[src/rtl/pulse_sched.sv]
// pulse_sched: programmable pulse-train scheduler.
// Generates `pulse` as a train of periods of (PERIOD+1) ticks, high for
// min(WIDTH, PERIOD) ticks at the start of each period. Runs for COUNT
// periods or continuously, optionally armed on an external PPS edge.
//
// Ports:
//   user_clk   - clock, all logic on rising edge
//   user_reset - synchronous active-high reset
//   cfg_wr     - staging register write strobe
//   cfg_addr   - 0=PERIOD, 1=WIDTH, 2=COUNT, 3=CTRL
//   cfg_wdata  - write data (CTRL: bit0 pps_arm, bit1 continuous)
//   start      - one-cycle start command (honoured in IDLE only)
//   stop       - one-cycle abort command (wins over start)
//   pps        - asynchronous PPS input
//   pulse      - registered pulse train
//   busy       - high while waiting for PPS or running
//   done       - one-cycle completion strobe
//   pulse_idx  - periods completed since last accepted start
module pulse_sched #(
  parameter int unsigned DIV = 1
) (
  input  logic        user_clk,
  input  logic        user_reset,
  input  logic        cfg_wr,
  input  logic [1:0]  cfg_addr,
  input  logic [31:0] cfg_wdata,
  input  logic        start,
  input  logic        stop,
  input  logic        pps,
  output logic        pulse,
  output logic        busy,
  output logic        done,
  output logic [31:0] pulse_idx
);

  localparam int unsigned DATA_W = 32;
  localparam int unsigned PRE_W  = (DIV > 1) ? $clog2(DIV) : 1;
  localparam logic [PRE_W-1:0] PRE_LAST = PRE_W'(DIV - 1);

  localparam logic [1:0] ADDR_PERIOD = 2'd0;
  localparam logic [1:0] ADDR_WIDTH  = 2'd1;
  localparam logic [1:0] ADDR_COUNT  = 2'd2;
  localparam logic [1:0] ADDR_CTRL   = 2'd3;

  typedef enum logic [1:0] {
    ST_IDLE     = 2'd0,
    ST_WAIT_PPS = 2'd1,
    ST_RUN      = 2'd2,
    ST_DONE     = 2'd3
  } state_e;

  state_e state_q, state_d;

  // Staging registers (software view)
  logic [DATA_W-1:0] period_q, period_d;
  logic [DATA_W-1:0] width_q, width_d;
  logic [DATA_W-1:0] count_q, count_d;
  logic [1:0]        ctrl_q, ctrl_d;

  // Active registers (used by the running schedule)
  logic [DATA_W-1:0] per_a_q, per_a_d;
  logic [DATA_W-1:0] wid_a_q, wid_a_d;
  logic [DATA_W-1:0] cnt_a_q, cnt_a_d;
  logic [1:0]        ctl_a_q, ctl_a_d;

  logic [DATA_W-1:0] phase_q, phase_d;
  logic [DATA_W-1:0] idx_q, idx_d;
  logic [PRE_W-1:0]  pre_q, pre_d;

  logic pps_s1_q, pps_s2_q, pps_s3_q;

  logic pulse_q, pulse_d;
  logic busy_q, busy_d;
  logic done_q, done_d;

  logic              tick_c;
  logic              pps_rise_c;
  logic [DATA_W-1:0] idx_inc_c;
  logic [DATA_W-1:0] weff_c;

  assign tick_c     = (pre_q == PRE_LAST);
  assign pps_rise_c = pps_s2_q & ~pps_s3_q;
  assign idx_inc_c  = idx_q + DATA_W'(1);

  assign pulse     = pulse_q;
  assign busy      = busy_q;
  assign done      = done_q;
  assign pulse_idx = idx_q;

  // Staging register writes, accepted in any state
  always_comb begin
    period_d = period_q;
    width_d  = width_q;
    count_d  = count_q;
    ctrl_d   = ctrl_q;
    if (cfg_wr) begin
      case (cfg_addr)
        ADDR_PERIOD: period_d = cfg_wdata;
        ADDR_WIDTH:  width_d  = cfg_wdata;
        ADDR_COUNT:  count_d  = cfg_wdata;
        ADDR_CTRL:   ctrl_d   = cfg_wdata[1:0];
        default:     ctrl_d   = ctrl_q;
      endcase
    end
  end

  // Next-state, schedule counters and registered outputs
  always_comb begin
    state_d = state_q;
    per_a_d = per_a_q;
    wid_a_d = wid_a_q;
    cnt_a_d = cnt_a_q;
    ctl_a_d = ctl_a_q;
    phase_d = phase_q;
    idx_d   = idx_q;
    pre_d   = '0;
    weff_c  = '0;
    pulse_d = 1'b0;
    busy_d  = 1'b0;
    done_d  = 1'b0;

    case (state_q)
      ST_IDLE: begin
        if (start && !stop) begin
          idx_d   = '0;
          phase_d = '0;
          per_a_d = period_q;
          wid_a_d = width_q;
          cnt_a_d = count_q;
          ctl_a_d = ctrl_q;
          if ((cnt_a_d == '0) && !ctl_a_d[1]) begin
            state_d = ST_DONE;
          end else if (ctl_a_d[0]) begin
            state_d = ST_WAIT_PPS;
          end else begin
            state_d = ST_RUN;
          end
        end
      end

      ST_WAIT_PPS: begin
        if (stop) begin
          state_d = ST_IDLE;
        end else if (pps_rise_c) begin
          state_d = ST_RUN;
          phase_d = '0;
        end
      end

      ST_RUN: begin
        if (stop) begin
          state_d = ST_IDLE;
        end else begin
          pre_d = tick_c ? '0 : pre_q + PRE_W'(1);
          if (tick_c) begin
            if (phase_q == per_a_q) begin
              // Period boundary: pick up staged settings for the next period
              phase_d = '0;
              idx_d   = idx_inc_c;
              per_a_d = period_q;
              wid_a_d = width_q;
              cnt_a_d = count_q;
              ctl_a_d = ctrl_q;
              if (!ctl_a_d[1] && (idx_inc_c >= cnt_a_d)) begin
                state_d = ST_DONE;
              end
            end else begin
              phase_d = phase_q + DATA_W'(1);
            end
          end
        end
      end

      ST_DONE: begin
        state_d = ST_IDLE;
      end

      default: begin
        state_d = ST_IDLE;
      end
    endcase

    // Clamping width to period guarantees a low tick at phase == PERIOD
    weff_c  = (wid_a_d < per_a_d) ? wid_a_d : per_a_d;
    pulse_d = (state_d == ST_RUN) && (phase_d < weff_c);
    busy_d  = (state_d == ST_RUN) || (state_d == ST_WAIT_PPS);
    done_d  = (state_d == ST_DONE);
  end

  // State and datapath registers
  always_ff @(posedge user_clk) begin
    if (user_reset) begin
      state_q  <= ST_IDLE;
      period_q <= '0;
      width_q  <= '0;
      count_q  <= '0;
      ctrl_q   <= '0;
      per_a_q  <= '0;
      wid_a_q  <= '0;
      cnt_a_q  <= '0;
      ctl_a_q  <= '0;
      phase_q  <= '0;
      idx_q    <= '0;
      pre_q    <= '0;
      pulse_q  <= 1'b0;
      busy_q   <= 1'b0;
      done_q   <= 1'b0;
    end else begin
      state_q  <= state_d;
      period_q <= period_d;
      width_q  <= width_d;
      count_q  <= count_d;
      ctrl_q   <= ctrl_d;
      per_a_q  <= per_a_d;
      wid_a_q  <= wid_a_d;
      cnt_a_q  <= cnt_a_d;
      ctl_a_q  <= ctl_a_d;
      phase_q  <= phase_d;
      idx_q    <= idx_d;
      pre_q    <= pre_d;
      pulse_q  <= pulse_d;
      busy_q   <= busy_d;
      done_q   <= done_d;
    end
  end

  // Two-flop PPS synchronizer plus one stage for rising-edge detection
  always_ff @(posedge user_clk) begin
    if (user_reset) begin
      pps_s1_q <= 1'b0;
      pps_s2_q <= 1'b0;
      pps_s3_q <= 1'b0;
    end else begin
      pps_s1_q <= pps;
      pps_s2_q <= pps_s1_q;
      pps_s3_q <= pps_s2_q;
    end
  end

endmodule

[config.mk]
export PLATFORM = ihp-sg13g2
export DESIGN_NAME = pulse_sched
export DESIGN_NICKNAME = d
export VERILOG_FILES = /design/src/rtl/pulse_sched.sv
export SDC_FILE = /design/constraint.sdc
export NUM_CORES = 1
export LEC_CHECK = 0
export ABC_CLOCK_PERIOD_IN_PS = 3620
export BUFFER_PORTS_ARGS = -buffer_cell sg13g2_buf_2
export CAP_MARGIN = 15
export CORE_MARGIN = 20
export CORE_UTILIZATION = 63
export CTS_CLUSTER_DIAMETER = 100
export DETAILED_ROUTE_END_ITERATION = 16
export GPL_TIMING_DRIVEN = 0
export HOLD_SLACK_MARGIN = 0.12
export PLACE_DENSITY = 0.92
export SYNTH_ARGS = -nofsm -noshare
export SYNTH_HDL_FRONTEND = slang
export SYNTH_SLANG_ARGS = --single-unit
[constraint.sdc]
create_clock -name user_clk -period 3.62 [get_ports user_clk]
set_clock_uncertainty 0.1 [all_clocks]
set_input_delay 0.181 -clock user_clk [delete_from_list [all_inputs] [get_ports user_clk]]
set_output_delay 0.181 -clock user_clk [all_outputs]
set_load 0.02 [all_outputs]
Word-level counts from Yosys, hierarchy flattened
Cells that the tools add are included.
- add/subtract/negate cells: 3
- $lt $le $gt $ge: 3
- equality and inequality tests: 14
- multiplexer cells: 33
- bitwise logic cells: 4
- reduce and logical (&&, ||, !) cells: 17
- operator list (cell ; count):
    32-bit 2-to-1 mux ; 19
    32-bit case mux with 2 select lines ; 3
    32-bit case mux with 3 select lines ; 1
    32-bit by 1-bit adder with 32-bit output, second input constant ; 2
    32-bit less-than comparator ; 2
    32-bit equality test ; 1
    32-bit greater-or-equal comparator ; 1
    32-bit logical NOT ; 1
    2-bit 2-to-1 mux ; 9
    2-bit equality test, second input constant ; 6
    2-bit != test, second input constant ; 4
    2-bit case mux with 4 select lines ; 1
    2-bit AND reduction ; 4
    2-bit by 1-bit equality test with 1-bit output, second input constant ; 3
    5-bit AND reduction ; 1
    1-bit logical AND ; 4
    2-bit logical NOT ; 2
    4-bit OR reduction ; 1
    1-bit inverter ; 3
    1-bit logical NOT ; 2
    2-bit nonzero test ; 1
    1-bit adder, second input constant ; 1
    1-bit AND ; 1
    1-bit logical OR ; 1
- register bits: 235
- output and inout bits: 35
- logic and storage cells: 90

Depth between registers and ports, before layout
Gate-level depths: netlist of run 1.
- word-level depth: 10
- depth in mapped cells: 22
- mapped depth without buffers: 15

Least setup slack after synthesis of run 1
OpenSTA, ideal clock, no wires.
- path kind: reg2reg
- from: register per_a_q[11]
- to: register pulse_q (netlist: pulse)
- setup time: 0.125 ns
- data arrival time: 2.605 ns
- required time: 3.395 ns
- setup slack: 0.790 ns
- stages on the path, launching flop included: 22
- path buffers: 6
- cell sequence: dfrbpq_1 > buf_16 > xor2_1 > nor4_2 > nand4_1 > buf_4 > o21ai_1 > buf_8 > and2_1 > buf_8 > nor4_1 > buf_2 > a21oi_2 > buf_8 > mux4_1 > and2_1 > or4_1 > or4_1 > nor3_2 > nand4_1 > a221oi_1 > a21oi_2
- longest elaborated chain between the ends: 9
- elaborated cells on any way between the ends: 23
- classes of those cells: 2 x order compare; 2 x eq/ne; 18 x mux; 1 x reduce/logical
- ends and longest elaborated chain (element ; RTL line ; RTL):
    start: declaration ; 61 ; logic [DATA_W-1:0] per_a_q, per_a_d;
    start signal: assignment ; 214 ; per_a_q <= per_a_d;
    32-bit equality test ; 156 ; if (phase_q == per_a_q) begin
    32-bit 2-to-1 mux ; 156 ;
    32-bit 2-to-1 mux ; 155 ; if (tick_c) begin
    32-bit 2-to-1 mux ; 151 ; if (stop) begin
    32-bit case mux with 2 select lines ; 122 ; case (state_q)
    32-bit less-than comparator ; 184 ; weff_c = (wid_a_d < per_a_d) ? wid_a_d : per_a_d;
    32-bit 2-to-1 mux ; 184 ;
    32-bit less-than comparator ; 185 ; pulse_d = (state_d == ST_RUN) && (phase_d < weff_c);
    1-bit logical AND (*) ; 185 ;
    end signal: assignment ; 221 ; pulse_q <= pulse_d;
    end: declaration ; 72 ; logic pulse_q, pulse_d;
Mark *: on every way between the ends. The rest lies on a longest branch, timed or not.
A chain may end at the register's enable or synchronous reset.

Final worst setup path of run 1
- from: register per_a_q[16]
- to: register pulse_q (netlist: pulse)
The elaborated chain is that of the path after synthesis.

==> results of run 1 <==
-- worst paths after layout --
kind,start,to,slack [ns]
setup / recovery,per_a_q[16]$_SDFF_PP0_,pulse$_SDFF_PP0_,0.05
hold / removal,cfg_wr,ctrl_q[0]$_SDFFE_PP0P_,0.15
setup reg to reg,per_a_q[16]$_SDFF_PP0_,pulse$_SDFF_PP0_,0.05
hold reg to reg,pps_s1_q$_SDFF_PP0_,pps_s2_q$_SDFF_PP0_,0.16
-- metal layers --
layer | wire [um] | vias to the layer above | part of all wire
Metal1 | - | 8759 | -
Metal2 | 38200 | 8688 | 0.44
Metal4 | 15700 | 75 | 0.18
Metal3 | 32300 | 1710 | 0.37
Metal5 | 477 | - | 0.0055
-- report_power, final --
part	total [mW]	internal (mW)	switching, mW
sequential	3.60	3.58	0.0200
clock	2.34	1.50	0.837
combinational	1.37	0.599	0.773
total	7.32	5.68	1.63
-- area by class of cell --
class                      instances  area (um2)
inverter                         104         566
timing repair buffer             212        2050
multi-input combinational       1659       16400
sequential                       235       11500
fill                            2118       12600
clock buffer                      42        1710
tie                              236        1710
buffer                           338        3920
-- state kept, by name, summed over array words and instances, names as in the netlist --
signal     count
count_q       32
per_a_q       32
period_q      32
phase_q       32
pulse_idx     32
wid_a_q       32
width_q       32
ctrl_q         2
state_q        2
busy           1
done           1
pps_s1_q       1
pps_s2_q       1
pps_s3_q       1
pre_q          1
pulse          1
-- stage by stage --
stage | hold WS [ns] | instances | utilization
after detailed placement | 0.152 | 2742 | 0.702
after floorplan | 0.146 | 2572 | -
final | 0.149 | 2826 | 0.750
after global placement | 0.150 | 2642 | 0.687
after global routing | 0.128 | 2826 | 0.750
after CTS | 0.121 | 2818 | 0.747
-- logic make-up after synthesis --
family,share of synthesized area
flops,0.355
xor+xnor,0.0340
other cells,0.000448
mux,0.0357
simple gates,0.275
buf+inv,0.138
compound gates,0.161
-- cells in the final DEF, fill, tap and decap left out, drive strengths merged, types with 12 or more instances in the layout --
cell type,count
tiehi,235
and2,31
dlygate4sd3,33
buf,559
nand4,53
a221oi,32
nor3,64
or2,19
a22oi,52
mux4,22
mux2,17
nand2b,84
a21o,46
xor2,43
inv,104
xnor2,33
a21oi,236
and3,12
nand3,48
nor2b,77
dfrbpq,235
nand3b,24
o21ai,159
nor4,43
nor2,155
nand2,383
-- timing repair --
item                                    in CTS  in global routing
endpoints found under the setup margin      19                  2
gates resized for setup                     10                 14
setup buffers                                1                  6
hold endpoints to repair                    99                  0
pin swaps                                    0                 11
hold buffers                                33                  0
-- worst min-delay path, stage by stage --
cell and delay (ns):
buf_2 0.07, nand3_1 0.06, mux2_1 0.13, nor2b_1 0.07
==> impl_metrics.yaml, run 1 <==
detailed_routing:
  drc_errors: 0
  wirelength_um: 86700
  dr_total_vias: 19200
  drtIter0Drc: 2011
  ant_nets: 0
  firstDrtPassIters: 5
  wl_per_cell_um: 30.7
  via_per_inst: 6.81
grt:
  grt_max_degree: 11
  grt_pass1_vias: 17600
  use_metal3: 0.204
  use_metal2: 0.394
  grt_pass1_wl_um: 129000
  grt-ovfl-total: 0
  globalRoutemetal4Util: 0.0469
  busiest_layer: "Metal2"
  grtUsageTotal: 0.155
  grt_antenna_before_repair: 0
clock_tree:
  cts_sinks: 235
  clockBufferDepth: 3
  cts_htree_levels: 3
  path_clk_slew_ns: 0.03
  clock_latency_ns: 0.30
  tritoncts: "done"
  cts_made_buffers: 39
  root_buffer: "buf_8"
die:
  die_h_um: 267
  core.rowCount: 59
  n_tap_cell: 0
  die_width_um: 267
  pin_count: 75
  core_mm2: 0.0505
  dieArea_mm2: 0.0712
  start_util: 0.641
power_and_ir_drop:
  vdd_drop_max_uv: 3290
  fin_total_pwr_mw: 7.32
  powerDensity_mw_per_mm2: 193
  power.leakage_nw: 1080
timing:
  post-route-period-util: 0.987
  slew_violations: 0
  drv_fanout: 0
  setup_total_negative_slack_ns: 0
  worst_pin_slew_ns: 0.448
  setup_viol: 0
  fmax_ghz: 0.280
  min_period_ns: 3.57
  finalWorstSetupSlack_ns: 0.0478
  hold_viol: 0
  slew_headroom: 0.821
finish:
  drive_gt1_frac: 0.114
  diodes: 0
  area_growth_syn_to_layout_pct: 16.9
  fin_nets: 2865
  final_area_mm2: 0.0379
worst_setup_path:
  critPathTopFamily: "simple AND/OR/NAND/NOR gates"
  worstSetupStartpointType: "flop"
  reg2reg_depth: 22
  end_kind: "flop"
  criticalPathCategory: "flop to flop"
  crit_chain: "buf_8, xnor2_1, nand4_1, buf_4, or3_1, buf_4, a221oi_1, nand4_1, a221oi_1, buf_8, buf_4, nor2_2, a21oi_2, buf_8, buf_8, mux4_1, and2_1, nor4_2, and4_1, nand4_1, a221oi_1, a21oi_2"
  path_max_fanout: 8
  critPathBufInv: 7
  slowest_stage: "a221oi_1"
  arrival_ns: 3.65
  crit_cells: 22
  crit_top_cell: "buf_8"
  cp_data_required_time_ns: 3.70
  cpPeakStageDelay_ns: 0.26
yosys:
  yosysMostFrequentCell: "nand2_1"
  synthCells: 2338
  synth.top_cells.by_count: "nand2_1, dfrbpq_1, a21oi_1"
  yosys_warnings: 1
  synth-main-ff-cell: "dfrbpq_1"
  yosys-top-cells-area: "dfrbpq_1, nand2_1, a21oi_1, o21ai_1, buf_1"
  ys_types: 45
  synth_area_mm2: 0.0324
  synth_largest_area_cell: "dfrbpq_1"
  ys_seq_area_frac: 0.355
  synth_top_area_share: 0.355
  synth_area_per_cell_um2: 13.9
  ys_seq_elements: 235
placement:
  gp_congestion: 0.544
  placement.io_buffers: 70
  dp_hpwl_um: 66800
  place_ws_ns: -0.381
  placed_area_mm2: 0.0355
hold_path:
  holdCritPathClass: "primary input to flop"
  whs_path_depth: 4
run_status:
  status: "complete, no violations"
flow_run:
  maxCapViolCount: 0
No activity file was read; power rests on OpenSTA's default activity.
==> inputs of run 2 (changes only) <==
--- a/config.mk
+++ b/config.mk
@@ -8,8 +8,10 @@
 export ABC_CLOCK_PERIOD_IN_PS = 3620
 export BUFFER_PORTS_ARGS = -buffer_cell sg13g2_buf_2
 export CAP_MARGIN = 15
+export CELL_PAD_IN_SITES_DETAIL_PLACEMENT = 1
+export CELL_PAD_IN_SITES_GLOBAL_PLACEMENT = 2
 export CORE_MARGIN = 20
-export CORE_UTILIZATION = 63
+export CORE_UTILIZATION = 41
 export CTS_CLUSTER_DIAMETER = 100
 export DETAILED_ROUTE_END_ITERATION = 16
 export GPL_TIMING_DRIVEN = 0
==> run 2 against run 1 <==
Net effect: clock power up 13%; non-clock buffer count up 24; via count shrank 6.8%; largest power group unchanged; highest routed layer unchanged.
==> impl_metrics.yaml, run 2 (same netlist as run 1, synthesis figures left out) <==
timing:
  fin_hold_ws_ns: 0.158
  hold_viol: 0
  setup_total_negative_slack_ns: 0
  min_period_ns: 3.55
  post-route-period-util: 0.980
  setup_viol: 0
  slew_violations: 0
  drv_fanout: 0
  fmax_ghz: 0.282
  worst_pin_slew_ns: 0.507
  slew_headroom: 0.798
finish:
  layout_commonest_cell: "nand2_1"
  drive_gt1_frac: 0.119
  area_growth_syn_to_layout_pct: 18.8
  final_cell_mix: "nand2_1, buf_1, tiehi, a21oi_1, dfrbpq_1"
  fin_nets: 2891
  n_fill_cell: 5545
  diodes: 0
clock_tree:
  root_buffer: "buf_16"
  cts_sinks: 235
  cts_made_buffers: 41
  tritoncts: "done"
  path_clk_slew_ns: 0.02
  cts_htree_levels: 3
  clock_latency_ns: 0.26
  clockBufferDepth: 3
grt:
  grtUsageTotal: 0.118
  grt-ovfl-total: 0
  grt_pass1_wl_um: 137000
  grt_max_degree: 9
  grt_pass1_vias: 17700
  grt_antenna_before_repair: 0
detailed_routing:
  firstDrtPassIters: 5
  wl_per_cell_um: 33.1
  drc_errors: 0
  wirelength_um: 94400
  dr_total_vias: 17900
  via_per_inst: 6.28
  drtIter0Drc: 1311
  ant_nets: 0
die:
  start_util: 0.418
  die_width_um: 321
  pin_count: 75
  n_tap_cell: 0
  core_mm2: 0.0775
  core.rowCount: 73
  dieArea_mm2: 0.103
  die_h_um: 321
hold_path:
  holdCritPathClass: "flop to flop"
run_status:
  status: "complete, no violations"
power_and_ir_drop:
  power_switching_mw: 1.74
  switching_share: 0.226
  pwr-share-seq: 0.468
  internal_power_mw: 5.95
  power_frac_comb: 0.189
  vdd_drop_max_uv: 5060
  power.leakage_nw: 2370
  fin_total_pwr_mw: 7.69
  powerDensity_mw_per_mm2: 200
  clkPwrFrac: 0.343
worst_setup_path:
  path_max_fanout: 8
  arrival_ns: 3.58
  criticalPathCategory: "flop to flop"
  end_kind: "flop"
  worstSetupStartpointType: "flop"
  cp_data_required_time_ns: 3.65
flow_run:
  maxCapViolCount: 0
placement:
  placement.io_buffers: 70
  gp_congestion: 0.511
  dp_hpwl_um: 78000
==> run 2: cell types whose count changed in the layout (fill, tap and decap cells not counted), sizes merged <==
cell	delta
buf	+25
inv	+5
==> run 2: per-stage QoR <==
| step | utilization | cell area [um2] | worst slack, ns | instances |
|---|---|---|---|---|
| 3_5_place_dp | 0.458 | 35500 | -0.618 | 2744 |
| 2_1_floorplan | - | 34100 | 0.790 | 2572 |
| 3_3_place_gp | 0.448 | 34700 | 0.166 | 2642 |
| 5_1_grt | 0.497 | 38500 | -0.0465 | 2856 |
| 4_1_cts | 0.493 | 38200 | 0.00895 | 2838 |
| 6_report | 0.497 | 38500 | 0.0739 | 2856 |
==> run 2: final timing paths <==
path | depth (start not counted) | slack, ns | start | end
worst min register to register | 1 | 0.16 | pps_s1_q$_SDFF_PP0_ | pps_s2_q$_SDFF_PP0_
worst max-delay path | 22 | 0.07 | per_a_q[25]$_SDFF_PP0_ | pulse$_SDFF_PP0_
worst min-delay path | 1 | 0.16 | pps_s1_q$_SDFF_PP0_ | pps_s2_q$_SDFF_PP0_
worst max register to register | 22 | 0.07 | per_a_q[25]$_SDFF_PP0_ | pulse$_SDFF_PP0_
==> run 2: what timing repair did <==
action / in CTS / in global routing
hold endpoints to repair: 99 / 0
gates resized for setup: 22 / 32
hold buffers: 33 / 0
setup endpoints to repair: 33 / 7
pin swaps: 11 / 46
setup buffers: 13 / 21
==> run 2: area by class of cell <==
type / count / area, um2 / area share
tie: 236 / 1710 / 0.0445
timing repair buffer: 238 / 2360 / 0.0613
sequential: 235 / 11500 / 0.299
multi-input combinational: 1659 / 16400 / 0.427
clock buffer: 43 / 1950 / 0.0507
inverter: 104 / 566 / 0.0147
clock inverter: 5 / 38.1 / 0.000990
buffer: 336 / 3920 / 0.102
==> run 2: metal layers <==
metal | vias up | routed length, um | GRT usage
Metal1 | 8815 | - | -
Metal5 | - | 70 | 0
Metal4 | 12 | 8110 | 0.0158
Metal3 | 749 | 37200 | 0.166
Metal2 | 8352 | 49000 | 0.306
==> run 2: power groups by stage <==
stage / Combinational [mW] / Sequential, mW / Clock (mW)
after detailed placement: 1.32 / 3.63 / 0
after global placement: 1.22 / 3.63 / 0
after floorplan: 0.892 / 3.62 / 0
after global routing: 1.55 / 3.60 / 2.76
after CTS: 1.38 / 3.60 / 2.65
final: 1.45 / 3.60 / 2.64
==> run 2: worst max-delay path: stages, from the launching register on <==
cell	delay, ns
dfrbpq_1	0.18
buf_8	0.08
xnor2_1	0.16
nand4_1	0.14
buf_4	0.11
or3_1	0.16
a221oi_1	0.21
nand4_1	0.24
a221oi_1	0.25
buf_8	0.14
buf_16	0.07
nor2_2	0.04
a21oi_2	0.13
buf_8	0.11
buf_8	0.07
buf_16	0.08
mux4_1	0.17
and2_1	0.11
nor4_2	0.18
and4_2	0.24
nand4_1	0.19
a221oi_1	0.16
a21oi_2	0.11
==> inputs of run 3 (changes only) <==
--- a/config.mk
+++ b/config.mk
@@ -17,6 +17,7 @@
 export GPL_TIMING_DRIVEN = 0
 export HOLD_SLACK_MARGIN = 0.12
 export PLACE_DENSITY = 0.92
+export RECOVER_POWER = 100
 export SYNTH_ARGS = -nofsm -noshare
 export SYNTH_HDL_FRONTEND = slang
 export SYNTH_SLANG_ARGS = --single-unit
==> run 3 against run 2 <==
Net effect: routed wire length increased by 0.10%; highest routed layer unchanged; sequential cell count did not move; sequential power about the same; maximum frequency is 0.43% higher; critical path depth unchanged; non-clock buffer count unchanged; hold slack about the same; count of clock-buffer cells in the layout unchanged; critical endpoint unchanged; sequential share of layout area is 0.085 points higher.
==> impl_metrics.yaml, run 3 (same netlist as run 1, synthesis figures left out) <==
detailed_routing:
  dr_total_vias: 17900
  firstDrtPassIters: 5
  via_per_inst: 6.27
  wl_metal3_um: 37400
  ant_nets: 0
  wirelength_um: 94500
  metal4_length_um: 7640
  drtIter0Drc: 1254
  drc_errors: 0
  wl_per_cell_um: 33.1
  metal2_length_um: 49400
power_and_ir_drop:
  powerDensity_mw_per_mm2: 200
  power.leakage_nw: 2370
  vdd_drop_max_uv: 5100
die:
  core_mm2: 0.0775
  start_util: 0.418
  dieArea_mm2: 0.103
  die_h_um: 321
  core.rowCount: 73
  pin_count: 75
  n_tap_cell: 0
  die_width_um: 321
clock_tree:
  root_buffer: "buf_16"
  clock_latency_ns: 0.27
  clockBufferDepth: 3
  path_clk_slew_ns: 0.02
  cts_made_buffers: 41
  cts_htree_levels: 3
  cts_sinks: 235
  tritoncts: "done"
flow_run:
  maxCapViolCount: 0
hold_path:
  min_to: "pps_s2_q$_SDFF_PP0_"
  whs_path_depth: 1
  worstHoldStart: "pps_s1_q$_SDFF_PP0_"
  holdCritPathClass: "flop to flop"
placement:
  place_ws_ns: -0.618
  placement.io_buffers: 70
  gp_congestion: 0.511
  dp_cells: 2744
  dp_hpwl_um: 78000
timing:
  fin_hold_ws_ns: 0.158
  hold_viol: 0
  min_period_ns: 3.53
  fmax_ghz: 0.283
  slew_violations: 0
  slew_headroom: 0.810
  drv_fanout: 0
  post-route-period-util: 0.975
  setup_viol: 0
  finalWorstSetupSlack_ns: 0.0890
  worst_pin_slew_ns: 0.476
worst_setup_path:
  reg2reg_depth: 22
  path_max_fanout: 8
  cp_data_required_time_ns: 3.66
  rr_endpoint: "pulse$_SDFF_PP0_"
  criticalPathCategory: "flop to flop"
  end_kind: "flop"
  worstSetupStartpointType: "flop"
  rrSetupSlack_ns: 0.09
  rr_startpoint: "per_a_q[25]$_SDFF_PP0_"
  arrival_ns: 3.57
grt:
  grt_pass1_wl_um: 137000
  grt_pass1_vias: 17700
  grtUsageTotal: 0.118
  grt_max_degree: 9
  grt_antenna_before_repair: 0
  grt-ovfl-total: 0
finish:
  final_cell_mix: "nand2_1, buf_1, tiehi, a21oi_1, dfrbpq_1"
  stdcell_count: 2856
  area_growth_syn_to_layout_pct: 18.5
  diodes: 0
  n_fill_cell: 5559
  fin_nets: 2891
  drive_gt1_frac: 0.104
  layout_commonest_cell: "nand2_1"
run_status:
  status: "complete, no violations"
-- run 3: cell types whose count changed in the layout (fill, tap and decap cells not counted) --
cell           previous run  this run
a21o_2                    2         1
a21oi_1                 230       231
a21o_1                   44        45
a21oi_2                   6         5
buf_8                    61        59
buf_1                   302       343
buf_2                   126        87
dlygate4sd3_1            33        34
buf_4                    45        44
-- run 3: worst max-delay path by stage --
stage	cells after the start	start	slack, ns	endpoint
final	22	per_a_q[25]$_SDFF_PP0_	0.09	pulse$_SDFF_PP0_
after global routing	22	per_a_q[25]$_SDFF_PP0_	-0.05	pulse$_SDFF_PP0_
after CTS	21	per_a_q[2]$_SDFF_PP0_	0.009	pulse$_SDFF_PP0_
after detailed placement	23	state_q[0]$_SDFF_PP0_	-0.62	pulse$_SDFF_PP0_
after global placement	20	per_a_q[2]$_SDFF_PP0_	0.17	pulse$_SDFF_PP0_
after floorplan	21	per_a_q[11]$_SDFF_PP0_	0.79	pulse$_SDFF_PP0_
-- run 3: worst max-delay path: stages (launching register included) --
cell      delay [ns]
dfrbpq_1        0.18
buf_8           0.08
xnor2_1         0.16
nand4_1         0.14
buf_4           0.11
or3_1           0.16
a221oi_1        0.21
nand4_1         0.23
a221oi_1        0.25
buf_8           0.14
buf_16          0.07
nor2_2          0.04
a21oi_2         0.12
buf_8           0.11
buf_8           0.07
buf_16          0.08
mux4_1          0.17
and2_1          0.11
nor4_2          0.18
and4_2          0.23
nand4_1         0.19
a221oi_1        0.16
a21oi_2         0.11
-- run 3: power by group --
group          total (mW)  switching [mW]  internal (mW)
clock network        2.64           0.903           1.74
registers            3.60          0.0191           3.58
logic                1.45           0.819          0.631
total                7.69            1.74           5.95
-- run 3: metal layers --
metal | GRT usage | vias to the layer above | part of all wire
Metal1 | - | 8807 | -
Metal5 | 0 | - | 0.000021
Metal4 | 0.0158 | 2 | 0.081
Metal2 | 0.306 | 8375 | 0.52
Metal3 | 0.166 | 718 | 0.40
-- run 3: final cells by class --
type / instances / area [um2] / share of cell area
flip-flops and latches: 235 / 11500 / 0.300
clock buffers: 43 / 1950 / 0.0508
inverters: 104 / 566 / 0.0147
multi-input cells: 1659 / 16400 / 0.428
plain buffers: 336 / 3890 / 0.101
tie cells: 236 / 1710 / 0.0446
clock inverters: 5 / 38.1 / 0.000993
repair buffers: 238 / 2290 / 0.0597
-- run 3: timing repair --
| action | CTS | global route |
|---|---|---|
| pin swaps | 11 | 46 |
| hold buffers | 33 | 0 |
| resized for setup | 22 | 32 |
| gates cloned | 0 | 0 |
| setup buffers | 13 | 21 |
| endpoints found under the hold margin | 99 | 0 |
| setup endpoints to repair | 33 | 7 |
-- run 3: through the flow --
step	total power [mW]	utilization	TNS (ns)	instance area [um2]
after floorplan	4.52	-	0	34100
after global placement	4.84	0.448	0	34700
after detailed placement	4.95	0.458	-5.61	35500
after CTS	7.63	0.493	0	38200
after global routing	7.91	0.495	-0.0465	38400
final	7.69	0.495	0	38400
